File: config.mk
export PLATFORM = ihp-sg13g2
export DESIGN_NAME = multibyte_add_sequencer
export DESIGN_NICKNAME = d
export VERILOG_FILES = /design/src/rtl/multibyte_add_sequencer.sv
export SDC_FILE = /design/constraint.sdc
export NUM_CORES = 1
export LEC_CHECK = 0
export BUFFER_PORTS_ARGS = -buffer_cell sg13g2_buf_2
export CAP_MARGIN = 15
export CORE_AREA = 18 18 184 220
export CTS_BUF_LIST = sg13g2_buf_4 sg13g2_buf_8
export DETAILED_ROUTE_END_ITERATION = 7
export DIE_AREA = 0 0 202 238
export GPL_TIMING_DRIVEN = 0
export HOLD_SLACK_MARGIN = 0.02
export SLEW_MARGIN = 20
export SYNTH_ARGS = -nofsm -noshare
export SYNTH_HDL_FRONTEND = slang
export SYNTH_SLANG_ARGS = --single-unit
File: constraint.sdc
create_clock -name clk -period 2.43 [get_ports clk]
set_clock_uncertainty 0.15 [all_clocks]
set_input_delay 0.3645 -clock clk [delete_from_list [all_inputs] [get_ports clk]]
set_output_delay 0.3645 -clock clk [all_outputs]
set_load 0.01 [all_outputs]
File: src/rtl/multibyte_add_sequencer.sv
// Byte-serial multi-byte adder: one shared 8-bit ripple adder, LSB byte first, carry chained through a flop.
// Optional subtract mode is compiled in with `define MBA_SUB_EN (adds the sub port).

module ripple_carry_adder_8bit (
    input  logic [7:0] a,
    input  logic [7:0] b,
    input  logic       ci,
    output logic [7:0] s,
    output logic       co
);
    logic [8:0] c;

    assign c[0] = ci;
    for (genvar i = 0; i < 8; i++) begin : g_fa
        assign s[i]   = a[i] ^ b[i] ^ c[i];
        assign c[i+1] = (a[i] & b[i]) | (c[i] & (a[i] ^ b[i]));
    end
    assign co = c[8];
endmodule

module multibyte_add_sequencer #(
    parameter int NBYTES = 4
) (
    input  logic                  clk,
    input  logic                  rst_n,
    input  logic                  start,
    input  logic [8*NBYTES-1:0]   a,
    input  logic [8*NBYTES-1:0]   b,
    input  logic                  cin,
`ifdef MBA_SUB_EN
    input  logic                  sub,
`endif
    output logic [8*NBYTES-1:0]   sum,
    output logic                  cout,
    output logic                  busy,
    output logic                  done
);
    localparam int W  = 8 * NBYTES;
    localparam int IW = $clog2(NBYTES);
    localparam logic [IW-1:0] LAST = IW'(NBYTES - 1);

    typedef enum logic [1:0] {
        IDLE = 2'd0,
        RUN  = 2'd1,
        DONE = 2'd2
    } state_t;

    state_t          state, next_state;
    logic            accept;
    logic [W-1:0]    a_lat, b_lat;
    logic [IW-1:0]   idx;
    logic            carry;
    logic [7:0]      add_a, add_b, add_s;
    logic            add_co;
`ifdef MBA_SUB_EN
    logic            sub_lat;
`endif

    always_ff @(posedge clk) begin
        if (!rst_n) state <= IDLE;
        else        state <= next_state;
    end

    // start is honoured in DONE as well as IDLE so back-to-back ops lose no cycle
    always_comb begin
        next_state = state;
        accept     = 1'b0;
        case (state)
            IDLE: begin
                if (start) begin
                    accept     = 1'b1;
                    next_state = RUN;
                end
            end
            RUN: begin
                if (idx == LAST) next_state = DONE;
            end
            DONE: begin
                if (start) begin
                    accept     = 1'b1;
                    next_state = RUN;
                end else begin
                    next_state = IDLE;
                end
            end
            default: next_state = IDLE;
        endcase
    end

    assign busy = (state == RUN);
    assign done = (state == DONE);

    assign add_a = a_lat[8*idx +: 8];
`ifdef MBA_SUB_EN
    assign add_b = b_lat[8*idx +: 8] ^ {8{sub_lat}};
`else
    assign add_b = b_lat[8*idx +: 8];
`endif

    ripple_carry_adder_8bit u_adder (
        .a  (add_a),
        .b  (add_b),
        .ci (carry),
        .s  (add_s),
        .co (add_co)
    );

    always_ff @(posedge clk) begin
        if (!rst_n) begin
            a_lat <= '0;
            b_lat <= '0;
            idx   <= '0;
            carry <= 1'b0;
            sum   <= '0;
            cout  <= 1'b0;
`ifdef MBA_SUB_EN
            sub_lat <= 1'b0;
`endif
        end else if (accept) begin
            a_lat <= a;
            b_lat <= b;
            idx   <= '0;
`ifdef MBA_SUB_EN
            sub_lat <= sub;
            carry   <= sub ? 1'b1 : cin;
`else
            carry <= cin;
`endif
        end else if (state == RUN) begin
            sum[8*idx +: 8] <= add_s;
            carry           <= add_co;
            if (idx == LAST) begin
                cout <= add_co;
                idx  <= '0;
            end else begin
                idx <= idx + 1'b1;
            end
        end
    end
endmodule

* Word-level counts from Yosys, hierarchy flattened *
Cells that the tools add are included.

storage, ports and cells
  register bits = 102

cells by class
  add/subtract/negate cells = 2
  equality and inequality tests = 5
  shift operators = 4
  multiplexer cells = 10
  bitwise logic cells = 42
  reductions and logical operators = 7

operators by type and width
  kind                                                                     number
  32-bit by 6-bit variable part select with 8-bit output                   2
  5-bit negation with 34-bit output                                        1
  8-bit by 34-bit variable shift with 32-bit output, first input constant  1
  8-bit by 34-bit variable part select with 32-bit output                  1
  32-bit bitwise mux                                                       1
  1-bit bitwise AND                                                        16
  1-bit XOR                                                                16
  1-bit bitwise OR                                                         8
  2-bit 2-to-1 mux                                                         3
  2-bit case mux with 3 select lines                                       1
  1-bit 2-to-1 mux                                                         5
  2-bit equality test, second input constant                               2
  2-bit AND reduction                                                      2
  2-bit OR reduction                                                       2
  3-bit AND reduction                                                      1
  2-bit by 1-bit adder with 2-bit output, second input constant            1
  2-bit by 1-bit equality test with 1-bit output, second input constant    1
  2-bit logical NOT                                                        1
  2-bit by 1-bit inequality test with 1-bit output, second input constant  1
  2-bit inequality test, second input constant                             1
  1-bit NOT                                                                2
  2-bit nonzero test                                                       1

* Logic depth before layout (Yosys ltp) *
Gate-level depths: netlist of run 1.

  word-level depth = 20
  gate-level depth with buffers = 9
  depth with buffers taken out = 7

* Modules after synthesis *
Synthesis of run 1 repeated with hierarchy kept, for this count alone.

unflattened totals
  cells, all modules = 538
  area total of the unflattened synthesis = 9621.7 um^2

by module, submodules not included
  module                   times used  cells an instance  area an instance (um^2)  seq. area each (um^2)
  multibyte_add_sequencer  1           468                8885.1                   4996.9
  ripple_carry_adder_8bit  1           70                 736.6                    0.0

* Worst setup path before layout of run 1 *
OpenSTA, ideal clock, no wires.

  path type = reg-to-reg
  start = register idx[0]
  end = register sum[31]
  library setup time = 124 ps
  arrival time = 1453 ps
  required time = 2156 ps
  slack = 702 ps
  stages on the path, launching flop included = 9
  path buffers = 1
  period minus slack after synthesis = 1728 ps
  cell sequence = dfrbpq_1 -> buf_16 -> mux4_1 -> o21ai_1 -> a21oi_2 -> a221oi_1 -> o21ai_1 -> xnor2_1 -> a21oi_1

on the way
  cells in the longest elaborated chain, start to end = 19
  elaborated cells between the ends (all ways) = 43

RTL lines
  element                                                                           line    RTL
  from (decl)                                                                       51      logic [IW-1:0] idx;
  from (signal assigned)                                                            136     idx <= idx + 1'b1;
  32-bit by 6-bit variable part select with 8-bit output, on equally long branches  93, 97
  1-bit XOR                                                                         15, 16
  1-bit bitwise AND                                                                 16      assign c[i+1] = (a[i] & b[i]) | (c[i] & (a[i] ^ b[i]));
  1-bit bitwise OR                                                                  16
  1-bit bitwise AND                                                                 16
  1-bit bitwise OR                                                                  16
  1-bit bitwise AND                                                                 16
  1-bit bitwise OR                                                                  16
  [... 3 more ...]                                                                  --
  1-bit bitwise OR                                                                  16
  1-bit bitwise AND                                                                 16
  1-bit bitwise OR                                                                  16
  1-bit bitwise AND                                                                 16
  1-bit bitwise OR                                                                  16
  1-bit XOR                                                                         15      assign s[i] = a[i] ^ b[i] ^ c[i];
  8-bit by 34-bit variable part select with 32-bit output                           130     sum[8*idx +: 8] <= add_s;
  32-bit bitwise mux (*)                                                            130
  to (signal, indexed assignment)                                                   130
  to (decl)                                                                         33      output logic [8*NBYTES-1:0] sum,

Every way passes the cells marked *; elsewhere a longest branch is shown, timed or not.
A chain may end at the register's enable or synchronous reset.

* Worst setup path in the final report of run 1 *
  start = register idx[0]
  end = register sum[7]

The elaborated chain is that of the path after synthesis.

==> results of run 1 <==
-- per-stage QoR --
| stage | total power (µW) | setup WS (ns) |
|---|---|---|
| final | 3710 | 0.1370 |
| after global routing | 3841 | 0.003485 |
| after CTS | 3740 | 0.02225 |
| after detailed placement | 2782 | -0.2485 |
| after global placement | 2760 | 0.3703 |
| after floorplan | 2634 | 0.7023 |
-- cells in the mapped netlist --
cell      instances
a21oi_1          99
buf_8             1
nor3_2            1
nand3b_1          1
nor2b_1           6
xnor2_1          14
buf_2             1
and4_1            1
and2_1           10
inv_1             4
nand3_1           8
xor2_1            2
a21o_1            2
buf_1            36
a22oi_1           2
or2_1             4
mux4_1           16
nand2b_1          3
buf_4             2
nor2_1           20
nand2_1         161
nor3_1            4
and3_1            1
tiehi             1
dfrbpq_1        102
a221oi_1          2
a21oi_2           1
buf_16            1
o21ai_1          20
-- worst min-delay path, delay by kind of cell, from the launching register on --
kind,cells,cell delay (ns)
and+or+nand+nor,1,0.04
DFF,1,0.18
AOI/OAI and AO/OA,1,0.04
-- cells in the final DEF, fill, tap and decap left out, drive strengths merged --
cell	n
buf	193
nand2	161
dfrbpq	102
tiehi	102
a21oi	100
o21ai	20
nor2	20
mux4	16
inv	14
xnor2	14
and2	10
nand3	8
nor2b	6
nor3	5
or2	4
nand2b	3
a22oi	2
a221oi	2
xor2	2
a21o	2
and3	1
nand3b	1
and4	1
-- final cells by class --
type / instances / area, µm² / area share
Timing Repair Buffer: 135 / 1168 / 0.1020
Multi-Input combinational cell: 378 / 3700 / 0.3231
Buffer: 41 / 368.3 / 0.03217
Inverter: 4 / 21.77 / 0.001901
Sequential cell: 102 / 4997 / 0.4364
Clock inverter: 10 / 54.43 / 0.004754
Tie cell: 102 / 740.3 / 0.06465
Clock buffer: 17 / 401.0 / 0.03502
-- power groups by stage --
stage               registers, µW  clock network [µW]  logic [µW]
global route                 2400                1030         411
CTS                          2390                 979         369
detailed placement           2420                   0         366
floorplan                    2410                   0         225
global placement             2410                   0         345
finish                       2390                 951         367
-- routing by layer --
metal,up-vias,global-route usage,share of wire
Metal1,2283,-,-
Metal2,1894,0.1501,0.52
Metal3,87,0.09455,0.44
Metal4,0,0.001009,0.042
Metal5,-,0,0
-- registers in the layout, summed over array words and instances, names as in the netlist --
name / flops
a_lat: 32
b_lat: 32
sum: 32
idx: 2
state: 2
carry: 1
cout: 1
-- how the worst min path moves through the flow --
stage / endpoint / slack, ns / startpoint / cells after the start
2_1_floorplan: a_lat[10] / 0.13 / a_lat[10] / 2
3_3_place_gp: sum[19] / 0.13 / sum[19] / 2
3_5_place_dp: sum[19] / 0.13 / sum[19] / 2
4_1_cts: b_lat[18] / 0.12 / b[18] / 3
5_1_grt: b_lat[4] / 0.12 / b[4] / 3
6_report: sum[11] / 0.14 / sum[11] / 2
-- repair_timing --
item                                    in CTS  in global routing
gates resized for setup                      1                  1
endpoints found under the setup margin       8                  4
pin swaps                                    1                  0
setup buffers                                1                  0
-- kinds of logic (layout without fill, tap and decap cells) --
family | after synthesis | count (layout)
buf+inv | 45 | 207
flops | 102 | 102
compound gates | 126 | 126
other cells | 1 | 102
simple gates | 220 | 220
mux | 16 | 16
xor+xnor | 16 | 16
==> impl_metrics.toml, run 1 <==
[floorplan]
die-area_mm2 = 0.04808
io_pins = 103
dieHeight_um = 238
num_tap_cells = 0
start_util = 0.2741
core_mm2 = 0.03318
chipWidth_um = 202
rows = 53

[job]
maxCapViolCount = 0

[pwr]
peakVddDrop_v = 0.002909
comb_power_share = 0.099
powerDensity_mw_per_mm2 = 324.0
power_switching_uw = 664.4
netSwitchingFraction = 0.1791
p_leak_uw = 1.390
p_seq_frac = 0.645
internal_power_uw = 3044
power_frac_clock = 0.256

[synth]
ys_types = 29
syn_inst = 526
syn-mean-instance-area_um2 = 17.29
yosysWarnings = 1
synth-compound-area-share = 0.1287
synth_area_mm2 = 0.009094
yosysTopAreaCell = "dfrbpq_1"
synth-xor-area-share = 0.02554
synth.area.top_cells = "dfrbpq_1 55%, nand2_1 13%, a21oi_1 9.9%, mux4_1 6.7%, buf_1 2.9%"
synth_seq_area_share = 0.5495
synth_seq_cells = 102
yosys.area.top_type_share = 0.5495
synth-simple-area-share = 0.1856
synthMuxAreaShare = 0.06704
synth_comb_area_leader = "simple AND/OR/NAND/NOR gates"

[finish]
fin_cells = 789
nFillCells = 2222
drive_gt1_frac = 0.1622
finalNetCount = 849
area.growth.synth_to_final_pct = 25.92
fin_area_mm2 = 0.01145
diodes = 0
final_util = 0.3451

[sta]
fmax_mhz = 436.1
drv_fanout = 1
rsz0062_at_grt = "false"
final.setup.tns_ns = 0
hold_viol = 0
max-slew-margin-rel = 0.8190
drv_slew = 0
holdWs_ns = 0.1396
tightest_slew_ns = 0.4539
setup_viol = 0
timing.final.crit_share = 0.9436
min_period_ns = 2.293

[placement]
portBuffers = 101
dp.cells = 760
place.gp.congestion = 0.4965
place_area_mm2 = 0.01098
hpwl_mm = 17.51

[route]
drt-pass1-iter-count = 4
metal2Wirelength_mm = 10.87
wirelength_mm = 21.01
vias = 4264
via_per_inst = 5.404
route.metal4.wl_um = 879
dr.first_iter.drc_count = 178
routedWlPerCell_um = 26.63
wl_metal3_mm = 9.260
drc = 0
postRouteAntennaNets = 0

[clock_tree]
cts.sinks = 102
cts_hold_buf = 0
cts_root_buf = "buf_8"
clk_latency_ns = 0.23
numCtsBuffers = 17
cts_tree = "done"
clockBufferDepth = 2
clkTransAtPathRegs_ns = 0.03
htreeDepth = 4

[setup_path]
cp-start-kind = "flop"
slowest_delay_ns = 0.30
cp_max_fo = 8
cp_num_buf_inv = 6
worst_r2r_endpoint = "sum[7]"
ff2ff_path_depth = 12
crit_end = "sum[7]"
crit_path_start = "idx[0]"
crit_arrival_ns = 2.25
crit_path_top_delay_cell = "mux4_1"
path_common_cell = "buf_2"
required_ns = 2.38
worstPathCellList = "buf_16 > buf_8 > buf_2 > buf_4 > buf_2 > mux4_1 > xor2_1 > nand2b_1 > o21ai_1 > xnor2_1 > buf_2 > a21oi_1"
path_depth = 12
r2r_setup_slack_ns = 0.14
worstReg2RegStart = "idx[0]"
end_kind = "flop"
crit_family = "buffers and inverters"
crit_type = "reg -> reg"

[global_routing]
grt.overflow.total = 0
grt.total_usage = 0.05984
grt_pass1_vias = 4469
grt_max_degree = 17
grt_pass1_wl_mm = 31.64
antenna_found_initial = 0

[min_path]
hold_path.class = "reg -> reg"

[outcome]
outcome = "complete, but fails checks"
violations = "max-fanout violations"
Note: power is estimated with default switching activity, not from simulation.
==> run 2, diff against run 1 <==
Settings changed: ABC_AREA set to 1, CORE_AREA 18 18 184 220 to 18 18 182 217, DIE_AREA 0 0 202 238 to 0 0 200 235, SLEW_MARGIN 20 to not set.
==> impl_metrics.toml, run 2 <==
[pwr]
p_leak_uw = 1.349
peakVddDrop_v = 0.004313
powerDensity_mw_per_mm2 = 337.6

[synth]
yosys.area.top_type_share = 0.5651
yosysMostFrequentCell = "o21ai_1"
synth-xor-area-share = 0.02298
yosysTopAreaCell = "dfrbpq_1"
yosysWarnings = 1
synth_seq_cells = 102
syn_inst = 546
synthMuxAreaShare = 0
synth-simple-area-share = 0.08269
synth.area.top_cells = "dfrbpq_1 57%, o21ai_1 12%, a21oi_1 11%, inv_1 4.6%, buf_1 2.5%"
synth-compound-area-share = 0.2421
synth_seq_area_share = 0.5651
ys_types = 26
syn-mean-instance-area_um2 = 16.20
synthTopCellsByCount = "114 x o21ai_1, 104 x a21oi_1, 102 x dfrbpq_1, 74 x inv_1"
ys.flop_type = "dfrbpq_1"
synth_area_mm2 = 0.008843
synth_comb_area_leader = "compound AO/OA/AOI/OAI gates"

[setup_path]
slowest_delay_ns = 0.22
cp_num_buf_inv = 4
crit_type = "reg -> reg"
path_depth = 22
path_common_cell = "nand2_2"
crit_family = "simple AND/OR/NAND/NOR gates"
worst_r2r_endpoint = "sum[23]"
crit_path_start = "idx[0]"
cp-start-kind = "flop"
crit_path_top_delay_cell = "o21ai_1"
r2r_setup_slack_ns = 0.12
cp_max_fo = 8
crit_arrival_ns = 2.28
ff2ff_path_depth = 22
required_ns = 2.40
end_kind = "flop"
worstPathCellList = "buf_16 > inv_8 > buf_1 > nand2_1 > o21ai_1 > nor2_2 > nand2_2 > nand2_2 > o21ai_1 > nand2_2 > nand2_2 > nand2_2 > nand2_2 > nand2_2 > nand2_2 > nand2_2 > nand2_2 > nand2_2 > nand2_2 > xnor2_1 > buf_8 > a21oi_1"
worstReg2RegStart = "idx[0]"
crit_end = "sum[23]"

[route]
drt-pass1-iter-count = 4
vias = 4398
via_per_inst = 5.410
dr.first_iter.drc_count = 150
wirelength_mm = 22.00
postRouteAntennaNets = 0
drc = 0
routedWlPerCell_um = 27.06

[finish]
reg_top3 = "a_lat (32), b_lat (32), sum (32)"
layout_commonest_cell = "o21ai_1"
area.growth.synth_to_final_pct = 27.10
mostFrequentLayoutCells = "114 x o21ai_1, 104 x a21oi_1, 102 x buf_2, 102 x dfrbpq_1, 102 x tiehi"
drive_gt1_frac = 0.1784
finalNetCount = 873
fin_area_mm2 = 0.01124
diodes = 0
nFillCells = 2142

[clock_tree]
clk_latency_ns = 0.24
ctsResizeCount = 0
clkTransAtPathRegs_ns = 0.03
cts.sinks = 102
cts_tree = "done"
cts_hold_buf = 0
clockBufferDepth = 2
cts_root_buf = "buf_8"
numCtsBuffers = 17
htreeDepth = 4

[global_routing]
grt_max_degree = 17
grt_pass1_wl_mm = 32.69
grt.overflow.total = 0
antenna_found_initial = 0
grt_pass1_vias = 4565
grt.total_usage = 0.06418

[sta]
drv_fanout = 1
hold_viol = 0
timing.final.crit_share = 0.9491
max-slew-margin-rel = 0.8464
fmax_mhz = 433.6
holdWs_ns = 0.1394
setup_viol = 0
rsz0062_at_grt = "false"
drv_slew = 0
tightest_slew_ns = 0.3853
min_period_ns = 2.306

[placement]
portBuffers = 101
hpwl_mm = 17.88
place.gp.congestion = 0.5112
place_area_mm2 = 0.01074

[outcome]
outcome = "complete, but fails checks"
violations = "max-fanout violations"

[job]
maxCapViolCount = 0

[floorplan]
core_mm2 = 0.03217
dieHeight_um = 235
io_pins = 103
die-area_mm2 = 0.04700
start_util = 0.2749
chipWidth_um = 200
rows = 52
num_tap_cells = 0

[min_path]
hold_path.class = "reg -> reg"
==> run 2: power breakdown <==
| part | internal, µW | total (µW) | switching, µW |
|---|---|---|---|
| clock | 523 | 954 | 430 |
| sequential | 2400 | 2430 | 33.5 |
| combinational | 145 | 408 | 263 |
==> run 2: routing by layer <==
layer / global-route usage / vias to the layer above / wire length (µm)
Metal1: - / 2340 / -
Metal2: 0.1607 / 1949 / 11350
Metal3: 0.1017 / 106 / 9748
Metal4: 0.00009324 / 3 / 882
Metal5: 0 / - / 19
==> run 2: how the worst min path moves through the flow <==
stage	slack [ns]	cells after the start	startpoint	end
after floorplan	0.12	2	a_lat[8]	a_lat[8]
after global placement	0.13	2	a_lat[22]	a_lat[22]
after detailed placement	0.13	2	a_lat[23]	a_lat[23]
after CTS	0.14	2	a_lat[23]	a_lat[23]
after global routing	0.13	3	a[15]	a_lat[15]
final	0.14	2	a_lat[20]	a_lat[20]
==> run 2: what timing repair did <==
| action | in CTS | in global routing |
|---|---|---|
| endpoints found under the setup margin | 3 | 4 |
| setup buffers | 1 | 3 |
| pin swaps | 2 | 1 |
==> run 2: cell families after synthesis <==
kind of cell | Yosys count
and+or+nand+nor | 86
other | 1
AOI/OAI and AO/OA | 231
buffers and inverters | 112
xor gates and xnor gates | 14
DFF | 102
==> run 2: layout make-up <==
type,instances,area (µm²),share of cell area
tie cells,102,740.3,0.06586
inverters,76,431.8,0.03842
repair buffers,139,1208,0.1075
clock buffers,17,401.0,0.03567
clock inverters,10,54.43,0.004843
flip-flops and latches,102,4997,0.4446
plain buffers,36,332.0,0.02954
multi-input cells,331,3075,0.2736
==> run 2: worst reg2reg max path, delay by kind of cell, from the launching register on <==
kind | cells | stage delay, ns
flops | 1 | 0.20
xor+xnor | 1 | 0.11
compound gates | 3 | 0.46
buf+inv | 4 | 0.40
simple gates | 14 | 0.87
==> run 2: per-stage QoR <==
step / std cells / TNS (ns) / setup slack (ns) / power [µW] / util
6_report: 813 / 0 / 0.1237 / 3795 / 0.3494
2_1_floorplan: 647 / 0 / 0.6594 / 2675 / -
4_1_cts: 810 / 0 / 0.08917 / 3816 / 0.3487
3_5_place_dp: 782 / -0.01375 / -0.008925 / 2854 / 0.3338
5_1_grt: 813 / 0 / 0.0002687 / 3934 / 0.3494
3_3_place_gp: 748 / 0 / 0.2485 / 2830 / 0.3261
==> run 3, diff against run 2 <==
Settings changed: RECOVER_POWER set to 100.
==> impl_metrics.toml, run 3 (synthesis results as in run 2) <==
[outcome]
outcome = "complete, but fails checks"
violations = "max-fanout violations"

[sta]
drv_slew = 0
final.setup.tns_ns = 0
min_period_ns = 2.327
drv_fanout = 1
setup_viol = 0
timing.final.crit_share = 0.9576
fmax_mhz = 429.7
hold_viol = 0
rsz0062_at_grt = "false"
max-slew-margin-rel = 0.8473
holdWs_ns = 0.1394
tightest_slew_ns = 0.3829

[global_routing]
use_metal2 = 0.1607
global_route.usage.metal4 = 0.00009324
use_metal3 = 0.1017
grt_max_degree = 17
grt_pass1_wl_mm = 32.69
grt.total_usage = 0.06418
antenna_found_initial = 0
grt.overflow.total = 0
grt-busiest-layer = "Metal2"
grt_pass1_vias = 4565

[floorplan]
num_tap_cells = 0
core_mm2 = 0.03217
chipWidth_um = 200
dieHeight_um = 235
die-area_mm2 = 0.04700
start_util = 0.2749
rows = 52
io_pins = 103

[finish]
area.growth.synth_to_final_pct = 26.22
final_util = 0.3469
layout_commonest_cell = "o21ai_1"
drive_gt1_frac = 0.1316
mostFrequentLayoutCells = "114 x o21ai_1, 104 x a21oi_1, 104 x buf_1"
reg_top3 = "a_lat (32), b_lat (32), sum (32)"
fin_cells = 813
multi_input_area_mm2 = 0.003068
finalNetCount = 873
nFillCells = 2153
diodes = 0
ff_latch_area_mm2 = 0.004997

[clock_tree]
ctsResizeCount = 0
cts_hold_buf = 0
numCtsBuffers = 17
htreeDepth = 4
cts.sinks = 102
clockBufferDepth = 2
clkTransAtPathRegs_ns = 0.03
clk_latency_ns = 0.24
cts_root_buf = "buf_8"
cts_tree = "done"

[route]
drc = 0
dr.first_iter.drc_count = 134
wirelength_mm = 21.98
routedWlPerCell_um = 27.04
vias = 4368
drt-pass1-iter-count = 4
via_per_inst = 5.373
postRouteAntennaNets = 0

[setup_path]
required_ns = 2.40
crit_arrival_ns = 2.30
worstPathCellList = "buf_16 > inv_8 > buf_1 > nand2_1 > o21ai_1 > nor2_2 > nand2_2 > nand2_2 > o21ai_1 > nand2_2 > nand2_2 > nand2_2 > nand2_2 > nand2_2 > nand2_2 > nand2_2 > nand2_2 > nand2_1 > nand2_2 > xnor2_1 > buf_8 > a21oi_1"
crit_family = "simple AND/OR/NAND/NOR gates"
crit_path_top_delay_cell = "o21ai_1"
crit_type = "reg -> reg"
path_common_cell = "nand2_2"
cp_max_fo = 8
cp-start-kind = "flop"
end_kind = "flop"
slowest_delay_ns = 0.23
cp_num_buf_inv = 4

[placement]
portBuffers = 101
dp.cells = 782
hpwl_mm = 17.88
place.gp.congestion = 0.5112

[job]
maxCapViolCount = 0

[min_path]
hold_path.class = "reg -> reg"

[pwr]
power_uw = 3790
powerDensity_mw_per_mm2 = 339.6
p_leak_uw = 1.350
peakVddDrop_v = 0.004299
-- run 3: area by class of cell --
type | instances | area share
flip-flops and latches | 102 | 0.4477
repair buffers | 139 | 0.1026
multi-input cells | 331 | 0.2749
clock buffers | 17 | 0.03592
inverters | 76 | 0.03869
clock inverters | 10 | 0.004876
plain buffers | 36 | 0.02910
tie cells | 102 | 0.06632
-- run 3: final timing paths --
kind	startpoint	end	slack, ns	cells past startpoint
max	idx[0]	sum[23]	0.10	22
min	a_lat[23]	a_lat[23]	0.14	2
min reg2reg	a_lat[23]	a_lat[23]	0.14	2
max reg2reg	idx[0]	sum[23]	0.10	22
-- run 3: metrics by stage --
step,setup slack (ns),instance area [µm²]
2_1_floorplan,0.6594,9576
3_3_place_gp,0.2485,10490
3_5_place_dp,-0.008925,10740
4_1_cts,0.08917,11220
5_1_grt,0.007909,11160
6_report,0.1029,11160
-- run 3: per-layer routing --
layer   vias up  routed length (µm)
Metal1     2340                   -
Metal2     1941               11570
Metal3       87                9759
Metal4        0                 655
Metal5        -                   0
-- run 3: tightest hold or removal path, cell delays in order (launching register included) --
cell and delay [ns]:
dfrbpq_1 0.18, inv_1 0.03, a21oi_1 0.05
-- run 3: where the power goes --
group	internal (µW)	switching (µW)
registers	2400	33.3
logic	140	265
clock network	523	429
total	3060	727
-- run 3: repair_timing --
action,CTS,global route
endpoints found under the hold margin,0,0
setup buffers,1,3
setup endpoints to repair,3,4
pin swaps,2,1
